$ cat config.mk
export PLATFORM = asap7
export DESIGN_NAME = int_fp_acc
export DESIGN_NICKNAME = d
export VERILOG_FILES = /design/src/rtl/int_fp_pkg.sv /design/src/rtl/int_fp_add.sv /design/src/rtl/int_fp_acc.sv
export SDC_FILE = /design/constraint.sdc
export NUM_CORES = 1
export LEC_CHECK = 0
export BUFFER_PORTS_ARGS = -buffer_cell BUFx2_ASAP7_75t_R
export CORE_ASPECT_RATIO = 1.75
export CORE_UTILIZATION = 60
export CORNER = WC
export CTS_CLUSTER_SIZE = 28
export DETAILED_ROUTE_END_ITERATION = 10
export MAX_ROUTING_LAYER = M5
export PLACE_DENSITY = 0.85
export SETUP_SLACK_MARGIN = 30.0
export SYNTH_ARGS = -nofsm -noshare
export SYNTH_HDL_FRONTEND = slang
export SYNTH_HIERARCHICAL = 1
export SYNTH_MINIMUM_KEEP_SIZE = 0
export SYNTH_SLANG_ARGS = --single-unit
$ cat constraint.sdc
# times in ps, capacitances in fF
create_clock -name clk -period 8070 [get_ports clk]
set_input_delay 2017.5 -clock clk [delete_from_list [all_inputs] [get_ports clk]]
set_output_delay 2017.5 -clock clk [all_outputs]
set_load 1 [all_outputs]
$ cat src/rtl/int_fp_pkg.sv
// Shared definitions for the INT16/FP16 MAC adder stage: operand width, mode
// encodings, accumulator FSM states and small FP16 field helpers.
package int_fp_pkg;

    localparam int DATA_W = 16;

    localparam logic MODE_INT = 1'b0;
    localparam logic MODE_FP  = 1'b1;

    localparam logic [15:0] FP16_QNAN = 16'h7E00;

    typedef enum logic [1:0] {
        ST_IDLE = 2'd0,
        ST_ACC  = 2'd1,
        ST_DONE = 2'd2
    } state_t;

    function automatic logic fp16_is_nan(input logic [15:0] x);
        return (x[14:10] == 5'h1F) && (x[9:0] != 10'd0);
    endfunction

    function automatic logic fp16_is_inf(input logic [15:0] x);
        return (x[14:10] == 5'h1F) && (x[9:0] == 10'd0);
    endfunction

    // Subnormals share the exponent of the smallest normal (1) with no hidden bit.
    function automatic logic [5:0] fp16_eff_exp(input logic [4:0] e);
        return (e == 5'd0) ? 6'd1 : {1'b0, e};
    endfunction

    function automatic logic [10:0] fp16_mant(input logic [15:0] x);
        return {(x[14:10] != 5'd0), x[9:0]};
    endfunction

endpackage

$ cat src/rtl/int_fp_add.sv
// Combinational adder: INT16 wrapping add or FP16 add with round-to-nearest-even,
// subnormal support, overflow to infinity and a canonical quiet NaN.
module int_fp_add
    import int_fp_pkg::*;
(
    input  logic              mode,
    input  logic [DATA_W-1:0] a,
    input  logic [DATA_W-1:0] b,
    output logic [DATA_W-1:0] sum
);

    logic [15:0] int_sum_s;
    logic [15:0] fp_sum_s;
    logic [15:0] big_s;
    logic [15:0] sml_s;
    logic        eff_sub_s;
    logic [5:0]  big_exp_s;
    logic [5:0]  sml_exp_s;
    logic [5:0]  exp_diff_s;
    logic [13:0] big_man_s;
    logic [13:0] sml_man_s;
    logic [13:0] sml_sh_s;
    logic [13:0] sml_al_s;
    logic        sticky_s;
    logic [14:0] raw_s;
    logic [13:0] norm_s;
    logic [5:0]  norm_exp_s;
    logic        inc_s;
    logic [11:0] rnd_s;
    logic [5:0]  fin_exp_s;
    logic [9:0]  fin_frac_s;

    assign int_sum_s = a + b;

    // Order operands by magnitude so the aligned subtraction never goes negative.
    always_comb begin
        if (b[14:0] > a[14:0]) begin
            big_s = b;
            sml_s = a;
        end else begin
            big_s = a;
            sml_s = b;
        end
    end

    assign eff_sub_s  = big_s[15] ^ sml_s[15];
    assign big_exp_s  = fp16_eff_exp(big_s[14:10]);
    assign sml_exp_s  = fp16_eff_exp(sml_s[14:10]);
    assign exp_diff_s = big_exp_s - sml_exp_s;
    // Three extra low bits hold guard, round and a folded sticky bit.
    assign big_man_s  = {fp16_mant(big_s), 3'b000};
    assign sml_man_s  = {fp16_mant(sml_s), 3'b000};
    assign sml_sh_s   = sml_man_s >> exp_diff_s;
    assign sticky_s   = |(sml_man_s & ~(14'h3FFF << exp_diff_s));
    assign sml_al_s   = {sml_sh_s[13:1], sml_sh_s[0] | sticky_s};
    assign raw_s      = eff_sub_s ? ({1'b0, big_man_s} - {1'b0, sml_al_s})
                                  : ({1'b0, big_man_s} + {1'b0, sml_al_s});

    // Normalise: right by one on carry-out, else left until the hidden bit or exponent 1.
    always_comb begin
        norm_s     = raw_s[13:0];
        norm_exp_s = big_exp_s;
        if (raw_s[14]) begin
            norm_s     = {raw_s[14:2], raw_s[1] | raw_s[0]};
            norm_exp_s = big_exp_s + 6'd1;
        end else begin
            for (int i = 0; i < 13; i++) begin
                if (!norm_s[13] && (norm_exp_s > 6'd1)) begin
                    norm_s     = {norm_s[12:0], 1'b0};
                    norm_exp_s = norm_exp_s - 6'd1;
                end else begin
                    norm_s     = norm_s;
                    norm_exp_s = norm_exp_s;
                end
            end
        end
    end

    // Round to nearest even and pack, saturating the exponent into infinity.
    always_comb begin
        inc_s = norm_s[2] & (norm_s[1] | norm_s[0] | norm_s[3]);
        rnd_s = {1'b0, norm_s[13:3]} + {11'd0, inc_s};
        if (rnd_s[11]) begin
            fin_exp_s  = norm_exp_s + 6'd1;
            fin_frac_s = 10'd0;
        end else if (rnd_s[10]) begin
            fin_exp_s  = norm_exp_s;
            fin_frac_s = rnd_s[9:0];
        end else begin
            fin_exp_s  = 6'd0;
            fin_frac_s = rnd_s[9:0];
        end
        if (raw_s == 15'd0) begin
            fp_sum_s = {big_s[15] & ~eff_sub_s, 15'd0};
        end else if (fin_exp_s >= 6'd31) begin
            fp_sum_s = {big_s[15], 15'h7C00};
        end else begin
            fp_sum_s = {big_s[15], fin_exp_s[4:0], fin_frac_s};
        end
    end

    // Select the integer result or the FP result with special operands applied.
    always_comb begin
        if (mode == MODE_INT) begin
            sum = int_sum_s;
        end else if (fp16_is_nan(a) || fp16_is_nan(b) ||
                     (fp16_is_inf(a) && fp16_is_inf(b) && (a[15] != b[15]))) begin
            sum = FP16_QNAN;
        end else if (fp16_is_inf(a)) begin
            sum = a;
        end else if (fp16_is_inf(b)) begin
            sum = b;
        end else begin
            sum = fp_sum_s;
        end
    end

endmodule

$ cat src/rtl/int_fp_acc.sv
// Frame accumulator: sums a valid/ready stream of INT16 or FP16 products and
// presents one registered result per frame on an output valid/ready handshake.
module int_fp_acc #(
    parameter int DATA_W = 16,
    parameter int CNT_W  = 8
) (
    input  logic              clk,
    input  logic              rst_n,
    input  logic              mode,
    input  logic              clear,
    input  logic              in_valid,
    output logic              in_ready,
    input  logic [DATA_W-1:0] in_data,
    input  logic              in_last,
    output logic              out_valid,
    input  logic              out_ready,
    output logic [DATA_W-1:0] out_data,
    output logic [CNT_W-1:0]  out_count,
    output logic              busy
);
    import int_fp_pkg::*;

    localparam logic [CNT_W-1:0] CNT_ONE = {{(CNT_W-1){1'b0}}, 1'b1};
    localparam logic [CNT_W-1:0] CNT_MAX = {CNT_W{1'b1}};

    state_t            state_r;
    logic [DATA_W-1:0] acc_r;
    logic [DATA_W-1:0] out_data_r;
    logic [DATA_W-1:0] sum_s;
    logic [CNT_W-1:0]  cnt_r;
    logic [CNT_W-1:0]  out_count_r;
    logic [CNT_W-1:0]  cnt_inc_s;
    logic              mode_r;
    logic              in_ready_r;
    logic              out_valid_r;
    logic              busy_r;
    logic              accept_s;

    assign accept_s  = in_valid && in_ready_r;
    assign cnt_inc_s = (cnt_r == CNT_MAX) ? cnt_r : (cnt_r + CNT_ONE);

    int_fp_add u_add (
        .mode (mode_r),
        .a    (acc_r),
        .b    (in_data),
        .sum  (sum_s)
    );

    // Frame FSM with accumulator, beat counter and registered handshake outputs.
    always_ff @(posedge clk) begin
        if (!rst_n || clear) begin
            state_r     <= ST_IDLE;
            acc_r       <= '0;
            cnt_r       <= '0;
            mode_r      <= MODE_INT;
            out_data_r  <= '0;
            out_count_r <= '0;
            out_valid_r <= 1'b0;
            in_ready_r  <= 1'b1;
            busy_r      <= 1'b0;
        end else begin
            case (state_r)
                ST_IDLE: begin
                    if (accept_s) begin
                        acc_r  <= in_data;
                        mode_r <= mode;
                        cnt_r  <= CNT_ONE;
                        busy_r <= 1'b1;
                        if (in_last) begin
                            state_r     <= ST_DONE;
                            out_data_r  <= in_data;
                            out_count_r <= CNT_ONE;
                            out_valid_r <= 1'b1;
                            in_ready_r  <= 1'b0;
                        end else begin
                            state_r <= ST_ACC;
                        end
                    end else begin
                        state_r <= ST_IDLE;
                    end
                end
                ST_ACC: begin
                    if (accept_s) begin
                        acc_r <= sum_s;
                        cnt_r <= cnt_inc_s;
                        if (in_last) begin
                            state_r     <= ST_DONE;
                            out_data_r  <= sum_s;
                            out_count_r <= cnt_inc_s;
                            out_valid_r <= 1'b1;
                            in_ready_r  <= 1'b0;
                        end else begin
                            state_r <= ST_ACC;
                        end
                    end else begin
                        state_r <= ST_ACC;
                    end
                end
                ST_DONE: begin
                    // Result accepted: return to idle; no beat is taken this cycle.
                    if (out_ready) begin
                        state_r     <= ST_IDLE;
                        acc_r       <= '0;
                        cnt_r       <= '0;
                        out_data_r  <= '0;
                        out_count_r <= '0;
                        out_valid_r <= 1'b0;
                        in_ready_r  <= 1'b1;
                        busy_r      <= 1'b0;
                    end else begin
                        state_r <= ST_DONE;
                    end
                end
                default: begin
                    state_r     <= ST_IDLE;
                    acc_r       <= '0;
                    cnt_r       <= '0;
                    out_data_r  <= '0;
                    out_count_r <= '0;
                    out_valid_r <= 1'b0;
                    in_ready_r  <= 1'b1;
                    busy_r      <= 1'b0;
                end
            endcase
        end
    end

    assign in_ready  = in_ready_r;
    assign out_valid = out_valid_r;
    assign out_data  = out_data_r;
    assign out_count = out_count_r;
    assign busy      = busy_r;

endmodule

==> impl_results.md, run 1 <==
* Post-Route WL at 4152 µm
* I/O pin total at 50
* Fillers at 1510
* Critical Path RT at 8139 ps
* Sw frac at 0.4770
* Comb pwr share at 0.866
* Register share of total power at 0.083
* Crit Path Category: input pin to register
* Starting Density at 0.6076
* Hold Crit Class: register to register
* Synth top area cells: DFFHQNx1, AO21x1, AND3x1
* Dpl hpwl at 3450 µm
* M3 WL post-DR at 2415 µm
* Syn Inst Count at 1548
* Worst vdd ir at 0.1950 mV
* Leakage at 1.940 µW
* Clock Latency Late Sink at 72 ps
* Area of the multi-input gates at 141.3 µm²
* Setup repair after global routing missed its margin: false
* Startpoint type of the worst setup path: input pin
* Power Total at 80.50 µW
* Full die area at 360.0 µm²
* Clock power share at 0.050
* Core area at 282.2 µm²
* Routed M4 length at 288 µm
* Crit-path max FO at 16
* Clock sinks at 54
* Placement Setup Slack at 2877 ps
* Largest net degree at the start of global routing at 44
* MaxCap Viol Count at 0
* R2R Path End: acc_r[5]
* # diodes at 0
* Synth Cell Area at 171.4 µm²
* Status: complete, no violations
* Top cell type's share of synthesized area at 0.09185
* Dominant cell by count in the synthesized netlist: AO21x1
* Setup Fix Bufs, Post-CTS at 0
* Die width at 14.78 µm
* Drt first-iter violations at 262
* Setup TNS Final at 0 ps
* Internal power at 40.16 µW
* Via Count at 14590
* Fmax at 0.1932 GHz
* Routability Congestion at 0.7471
* Setup-failing EPs final at 0
* Post-synthesis adder-cell area fraction at 0.02594
* Htree depth at 2
* Syn avg cell area at 0.1107 µm²
* Top layer in use: M5
* Die height at 24.36 µm
* Critical path's slowest cell: OA211x2
* Clock Tree Root: BUFx8
* First-pass GRT wire length at 6408 µm
* Final antenna-violating net count at 0
* Min Tclk post-route at 5176 ps
* Sw Pwr at 38.40 µW
* Register area at 15.76 µm²
* Ratio of cells with drive above 1 in the final layout at 0.3548
* Hold Fails Final Rpt at 0
* Top cells by count, synth: AO21x1, AND3x1, AND2x2, INVx1, OA21x2
* Worst path max stage delay at 142 ps
* Cts bufs inserted at 5
* WL M2 at 1149 µm
* GR Overflow Total at 0
* Synthesis warning total at 33
* R2R Setup Slk at 4724 ps
* Hold path start: out_count[6]
* Post-synthesis xor/xnor area fraction at 0.09636
* Biggest area consumer among synthesized cells: DFFHQNx1
* Compound-Gate Fraction of Synth Area at 0.3831
* Final Cycle Share at 0.6413
* # DRC at 0
* Seq/Total Area, Yosys at 0.09185
* TritonRoute pass-1 iters at 4
* CP endpoint kind: register
* Worst reg2reg path depth at 47
* Port Buffers at 49
* Max Buffers Root-to-Sink at 2
* Hold EP: out_count[6]
* Max-slew violation count at 0
* Critical R2R Launch: acc_r[13]
* Post-synth top flop: DFFHQNx1
* Slew headroom at 0.2139
* FFs w/ async S/R, synth at 0
* Number of global-route vias before repair at 13407
* Clk_skew at 4.208 ps
* Hold_buf cts at 0
* Post-synthesis register bit count at 54
* Post-Syn Nets at 1578
* Crit path setup slack, layout at 2894 ps
* TritonCTS clock tree: done
* Final #Nets at 1537
* Vias per cell at 8.726
* Worst Path Arrival at 5245 ps
* Drt wl/cell at 2.483 µm
* Layout area overhead at 0.3739%
* Yosys cell types at 55
* FP Rows at 82
* Gr usage total at 0.1779
* CTS resizes at 0
* Hold Crit Depth at 3
* Worst-path clk slew at 28 ps
* Slew @ Worst Pin at 251.5 ps
* Largest family of logic cells by synthesized area: compound AO/OA/AOI/OAI gates
* Pwr dens at 467.8 mW/mm²
* Simple-gate portion of the synthesized area at 0.3189
-- cells in the final DEF (no fill, tap or decap), types with 10 or more instances in the layout --
cell type  count
OA21x2       101
AO21x1       167
AND5x1        10
OR2x2         26
AND4x1        29
BUFx2         56
XNOR2x2       62
AND2x2       117
OR3x1         65
OAI22x1       13
OA211x2       53
AO32x1        20
NOR2x1        46
AOI211x1      16
XOR2x2        29
MAJx2         23
INVx1        113
NOR3x1        12
NAND2x1       94
OAI21x1       35
XNOR2x1       11
AOI221x1      10
AND3x1       129
OA31x2        13
OR4x1         34
DFFHQNx1      53
AOI21x1       55
AO221x1       27
-- layer usage --
metal,GRT usage,vias to the layer above
M7,-,-
M6,-,0
M5,0.06467,0
M4,0.01255,187
M3,0.3451,959
M2,0.2265,7896
M1,-,5548
-- cells by family after synthesis --
kind of cell,count (synthesis)
and+or+nand+nor,586
AOI/OAI and AO/OA,558
buffers and inverters,218
xor gates and xnor gates,102
DFF,54
adders and majority gates,30
-- layout make-up --
class,count,area share
multi-input combinational,1276,0.8212
timing repair buffer,56,0.02372
clock inverter,2,0.0008473
sequential,54,0.09159
inverter,114,0.02906
clock buffer,6,0.005762
tap,164,0.02779
-- worst max-delay path by stage --
stage	end	slack, ps	start
global route	acc_r[1]	2825	in_data[13]
finish	acc_r[5]	2894	in_data[13]
detailed placement	acc_r[9]	2877	in_data[13]
global placement	out_data[9]	2934	in_data[13]
CTS	acc_r[5]	2949	in_data[13]
floorplan	acc_r[9]	3382	in_data[14]
-- through the flow --
step	utilization	std cells	hold slack [ps]	cell area (µm²)
final	0.6099	1672	103.9	172.1
after detailed placement	0.6058	1664	103.3	170.9
after CTS	0.6099	1672	104.2	172.1
after global routing	0.6099	1672	108.2	172.1
after floorplan	-	1548	104.5	171.4
after global placement	0.6058	1664	102.9	170.9
-- power groups by stage --
stage	sequential, µW	combinational [µW]	clock (µW)
5_1_grt	6.72	72.1	4.19
4_1_cts	6.72	69.0	4.04
2_1_floorplan	6.87	63.2	0
3_3_place_gp	6.94	68.1	0
3_5_place_dp	6.94	68.8	0
6_report	6.71	69.7	4.06
-- worst max-delay path: cells and delay by family --
| family | cells | cell delay, ps |
|---|---|---|
| AOI/OAI and AO/OA | 18 | 1307 |
| and+or+nand+nor | 22 | 1453 |
| buffers and inverters | 1 | 56 |
| xor gates and xnor gates | 6 | 385 |
-- registers in the layout (all words and copies together), names as in the netlist --
register,flops
out_valid,1
out_count,8
busy,1
mode_r,1
in_ready,1
cnt_r,8
out_data,16
state_r,2
acc_r,16
Note: power is estimated with default switching activity, not from simulation.
==> run 2: changes to the inputs <==
Settings changed: CORE_UTILIZATION 60 to 58, PLACE_DENSITY 0.85 to 0.86.
Clock period 8070 ps to 4240 ps, I/O delays scaled along.
==> impl_results.md, run 2 (synthesized netlist as in run 1, its figures left out) <==
* Starting Density at 0.5903 (-0.01733)
* Pwr dens at 897.1 mW/mm² (+92%)
* Hold_buf cts at 0 (unchanged)
* TritonCTS clock tree: done
* Crit-path max FO at 16 (unchanged)
* Min Tclk post-route at 4105 ps
* Clock Latency Late Sink at 72 ps (about the same)
* Register area at 15.76 µm² (unchanged)
* Crit Path Category: input pin to register
* Worst vdd ir at 0.3062 mV (+57%)
* Slew @ Worst Pin at 238.5 ps (-13.01 ps)
* Power Total at 155.0 µW (+93%)
* Cts bufs inserted at 5 (unchanged)
* Via Count at 14625 (+0.24%)
* Setup-failing EPs final at 0 (unchanged)
* Vias per cell at 8.726 (about the same)
* CP endpoint kind: register
* Clk_skew at 4.407 ps (+0.1987 ps)
* Critical Path RT at 4306 ps (-3833 ps)
* Fillers at 1556 (+3.0%)
* Largest net degree at the start of global routing at 44 (unchanged)
* Clock Tree Root: BUFx8
* GR Overflow Total at 0 (unchanged)
* Full die area at 371.0 µm² (+3.1%)
* Status: complete, no violations
* Max-slew violation count at 0 (unchanged)
* First-pass GRT wire length at 6539 µm (+2.0%)
* # DRC at 0 (unchanged)
* Hold Crit Class: register to register
* Setup repair after global routing missed its margin: false
* Routability Congestion at 0.7436 (-0.47%)
* Ratio of cells with drive above 1 in the final layout at 0.3556 (+0.0008546)
* Worst Path Arrival at 4171 ps (-1074 ps)
* Worst path max stage delay at 123 ps (-19 ps)
* Die width at 15.00 µm (+1.5%)
* Port Buffers at 49 (unchanged)
* Drt wl/cell at 2.510 µm (+1.1%)
* Critical path's slowest cell: OAI21x1
* Hold Fails Final Rpt at 0 (unchanged)
* Most common cell after layout, fill and taps aside: AO21x1
* Core area at 290.4 µm² (+2.9%)
* Slew headroom at 0.2546 (+0.04065)
* Clock sinks at 54 (unchanged)
* Setup Fix Bufs, Post-CTS at 0 (unchanged)
* Final antenna-violating net count at 0 (unchanged)
* Startpoint type of the worst setup path: input pin
* Die height at 24.74 µm (+1.6%)
* Final #Nets at 1539 (+0.13%)
* Most frequent cells in the layout: AO21x1, AND3x1, AND2x2
* Fmax at 0.2436 GHz
* Drt first-iter violations at 365 (+39%)
* Dpl hpwl at 3480 µm (+0.86%)
* CTS resizes at 0 (unchanged)
* Final Cycle Share at 0.9681
* Worst-path clk slew at 28 ps (about the same)
* MaxCap Viol Count at 0 (unchanged)
* Max Buffers Root-to-Sink at 2 (unchanged)
* Leakage at 1.954 µW (+0.73%)
* # diodes at 0 (unchanged)
* Htree depth at 2 (unchanged)
* FP Rows at 83 (+1.2%)
* R2R Setup Slk at 1015 ps (-3709 ps)
* Number of global-route vias before repair at 13419 (+0.090%)
* TritonRoute pass-1 iters at 5 (+1)
* I/O pin total at 50 (unchanged)
* Layout area overhead at 0.7822%
* Area of the multi-input gates at 141.3 µm² (unchanged)
* Post-Route WL at 4206 µm (+1.3%)
* Gr usage total at 0.1725 (-0.005318)
* Setup TNS Final at 0 ps (unchanged)
[run 2: worst paths after layout]
path                       end         start  depth (start not counted)
hold / removal    out_count[6]  out_count[6]                          3
setup / recovery   out_data[0]   in_data[10]                         48
setup reg to reg   out_data[0]     acc_r[13]                         48
hold reg to reg   out_count[6]  out_count[6]                          3
[run 2: power by group]
group | total, µW | switching, µW | leakage (µW) | internal, µW
Sequential | 12.7 | 0.233 | 0.140 | 12.3
Combinational | 132 | 69.9 | 1.78 | 60.6
Clock | 10.1 | 3.95 | 0.0325 | 6.11
[run 2: metal layers]
metal	vias up	wire (µm)	track usage
M7	-	0	-
M6	0	0	-
M5	0	216	0.04738
M4	153	263	0.007621
M3	966	2543	0.3489
M2	7955	1183	0.2216
M1	5551	-	-
[run 2: per-stage QoR]
step | worst slack (ps) | util | instance area [µm²] | instances | hold WS [ps]
after floorplan | 509.9 | - | 171.4 | 1548 | 104.5
after global placement | 164.0 | 0.5893 | 171.1 | 1668 | 102.3
after detailed placement | 120.0 | 0.5893 | 171.1 | 1668 | 102.8
after CTS | 191.9 | 0.5949 | 172.8 | 1676 | 104.9
after global routing | 60.85 | 0.5949 | 172.8 | 1676 | 110.2
final | 135.3 | 0.5949 | 172.8 | 1676 | 104.3
[run 2: final cells by class]
cell class | count | share of cell area
Multi-Input combinational cell | 1276 | 0.8179
Inverter | 114 | 0.02895
Tap cell | 166 | 0.02802
Timing Repair Buffer | 58 | 0.02447
Sequential cell | 54 | 0.09122
Clock buffer | 8 | 0.009451
[run 2: worst max-delay path: cells and delay by family]
kind,cells,cell delay (ps)
AOI/OAI and AO/OA,23,1620
and+or+nand+nor,18,1039
adders and majority gates,1,42
xor gates and xnor gates,4,267
buffers and inverters,2,116
==> run 3: changes to the inputs <==
Settings changed: CELL_PAD_IN_SITES_DETAIL_PLACEMENT set to 2, CELL_PAD_IN_SITES_GLOBAL_PLACEMENT set to 2, CORE_MARGIN set to 2, CORE_UTILIZATION 58 to 37, PLACE_DENSITY 0.86 to 0.85.
==> impl_results.md, run 3 (synthesized netlist as in run 1, its figures left out) <==
* Comb pwr share at 0.864 (+0.011)
* Leakage at 1.952 µW (-0.11%)
* Fillers at 2855 (+83%)
* Clock sinks at 54 (unchanged)
* Post-Route WL at 5270 µm (+25%)
* Crit-path max FO at 16 (unchanged)
* Routability Congestion at 0.6811 (-8.4%)
* Final Cycle Share at 0.9623 (-0.005788)
* Crit Path Category: input pin to register
* Dpl hpwl at 4479 µm (+29%)
* Most frequent cells in the layout: AO21x1, AND3x1, AND2x2
* Hold Fails Final Rpt at 0 (unchanged)
* I/O pin total at 50 (unchanged)
* Vias per cell at 8.510 (-2.5%)
* GR Overflow Total at 0 (unchanged)
* Worst path max stage delay at 115 ps (-8 ps)
* Worst Path Arrival at 4148 ps (-23 ps)
* Number of global-route vias before repair at 14519 (+8.2%)
* CTS resizes at 0 (unchanged)
* Starting Density at 0.3769 (-0.2134)
* Ratio of cells with drive above 1 in the final layout at 0.3569 (+0.001278)
* Internal power at 77.67 µW (-1.6%)
* Largest net degree at the start of global routing at 39 (-11%)
* TritonCTS clock tree: done
* CP endpoint kind: register
* Max Buffers Root-to-Sink at 2 (unchanged)
* MaxCap Viol Count at 0 (unchanged)
* Max-slew violation count at 0 (unchanged)
* Setup-failing EPs final at 0 (unchanged)
* Design area at 173.9 µm² (+0.67%)
* Hold Crit Depth at 3 (unchanged)
* Placement Setup Slack at 113.1 ps (-6.918 ps)
* Sw Pwr at 75.86 µW (+2.4%)
* Clock power share at 0.055 (-0.010)
* Setup TNS Final at 0 ps (unchanged)
* Clock Latency Late Sink at 73 ps (about the same)
* Slew headroom at 0.1994 (-0.05515)
* Setup Fix Bufs, Post-CTS at 0 (unchanged)
* Status: complete, no violations
* Worst reg2reg path depth at 47 (-2.1%)
* Pwr dens at 893.9 mW/mm² (-0.36%)
* Layout area overhead at 1.462%
* Drt wl/cell at 3.062 µm (+22%)
* First-pass GRT wire length at 7882 µm (+21%)
* Hold_buf cts at 0 (unchanged)
* Fmax at 0.2451 GHz (+0.60%)
* Critical Path RT at 4308 ps (+2 ps)
* # DRC at 0 (unchanged)
* Full die area at 658.3 µm² (+77%)
* Cts bufs inserted at 5 (unchanged)
* Hold Crit Class: register to register
* Die width at 20.27 µm (+35%)
* FP Rows at 104 (+25%)
* Via Count at 14646 (+0.14%)
* Die height at 32.47 µm (+31%)
* Area after DPL at 172.7 µm² (+0.89%)
* Hold slack at 107.1 ps (+2.850 ps)
* Slew @ Worst Pin at 256.2 ps (+17.65 ps)
* # diodes at 0 (unchanged)
* Register share of total power at 0.081 (about the same)
* Drt first-iter violations at 253 (-31%)
* Critical path's slowest cell: OR5x1
* Min Tclk post-route at 4080 ps (-24.54 ps)
* Core area at 454.9 µm² (+57%)
* Final #Nets at 1543 (+0.26%)
* Startpoint type of the worst setup path: input pin
* Clk_skew at 5.150 ps (+0.7435 ps)
* Most common cell after layout, fill and taps aside: AO21x1
* Htree depth at 2 (unchanged)
* Final antenna-violating net count at 0 (unchanged)
* Final core utilization at 0.3824 (-0.2125)
* Worst-path clk slew at 27 ps (about the same)
* Port Buffers at 49 (unchanged)
* Sw frac at 0.4879 (+0.009960)
* Gr usage total at 0.1208 (-0.05175)
* Clock Tree Root: BUFx8
* Crit path setup slack, layout at 159.8 ps (+24.54 ps)
* Setup repair after global routing missed its margin: false
* TritonRoute pass-1 iters at 4 (-1)
* Worst vdd ir at 0.2623 mV (-14%)
-- run 3: cell types whose count changed in the layout (fill, tap and decap cells not counted) --
cell / delta
BUFx10: +1
BUFx2: +4
BUFx24: -1
BUFx4f: -1
-- run 3: metrics by stage --
step	power, µW	instances
after global placement	144.4	1714
after global routing	161.2	1721
after CTS	155.2	1721
final	155.5	1721
after detailed placement	146.2	1714
after floorplan	131.5	1548
-- run 3: final cells by class --
cell class,count,area (µm²),share of cell area
Timing Repair Buffer,62,4.520,0.02598
Clock buffer,7,1.283,0.007376
Multi-Input combinational cell,1276,141.3,0.8124
Inverter,114,5.001,0.02875
Sequential cell,54,15.76,0.09061
Tap cell,208,6.065,0.03487
-- run 3: worst max-delay path: cells and delay by family --
kind            cells  cell delay [ps]
compound gates     18             1192
xor+xnor            7              476
buf+inv             1               54
simple gates       21             1339
-- run 3: power groups by stage --
| stage | combinational [µW] | clock (µW) | sequential (µW) |
|---|---|---|---|
| global placement | 131 | 0 | 13.0 |
| floorplan | 119 | 0 | 13.0 |
| finish | 134 | 8.63 | 12.6 |
| detailed placement | 133 | 0 | 13.0 |
| CTS | 134 | 8.73 | 12.6 |
| global route | 140 | 8.98 | 12.6 |
-- run 3: per-layer routing --
metal | routed length (µm) | vias to the layer above | GRT usage | part of all wire
M7 | 0 | - | - | 0
M6 | 0 | 0 | - | 0
M5 | 249 | 0 | 0.03219 | 0.047
M4 | 251 | 112 | 0.01478 | 0.048
M3 | 3251 | 550 | 0.2492 | 0.62
M2 | 1517 | 8428 | 0.1416 | 0.29
M1 | - | 5556 | - | -
-- run 3: final timing paths --
| kind | startpoint | endpoint | slack, ps |
|---|---|---|---|
| setup / recovery | in_data[13] | out_data[6] | 160 |
| hold / removal | out_count[5] | out_count[5] | 107 |
| setup reg to reg | acc_r[13] | out_data[6] | 1031 |
| hold reg to reg | out_count[5] | out_count[5] | 107 |
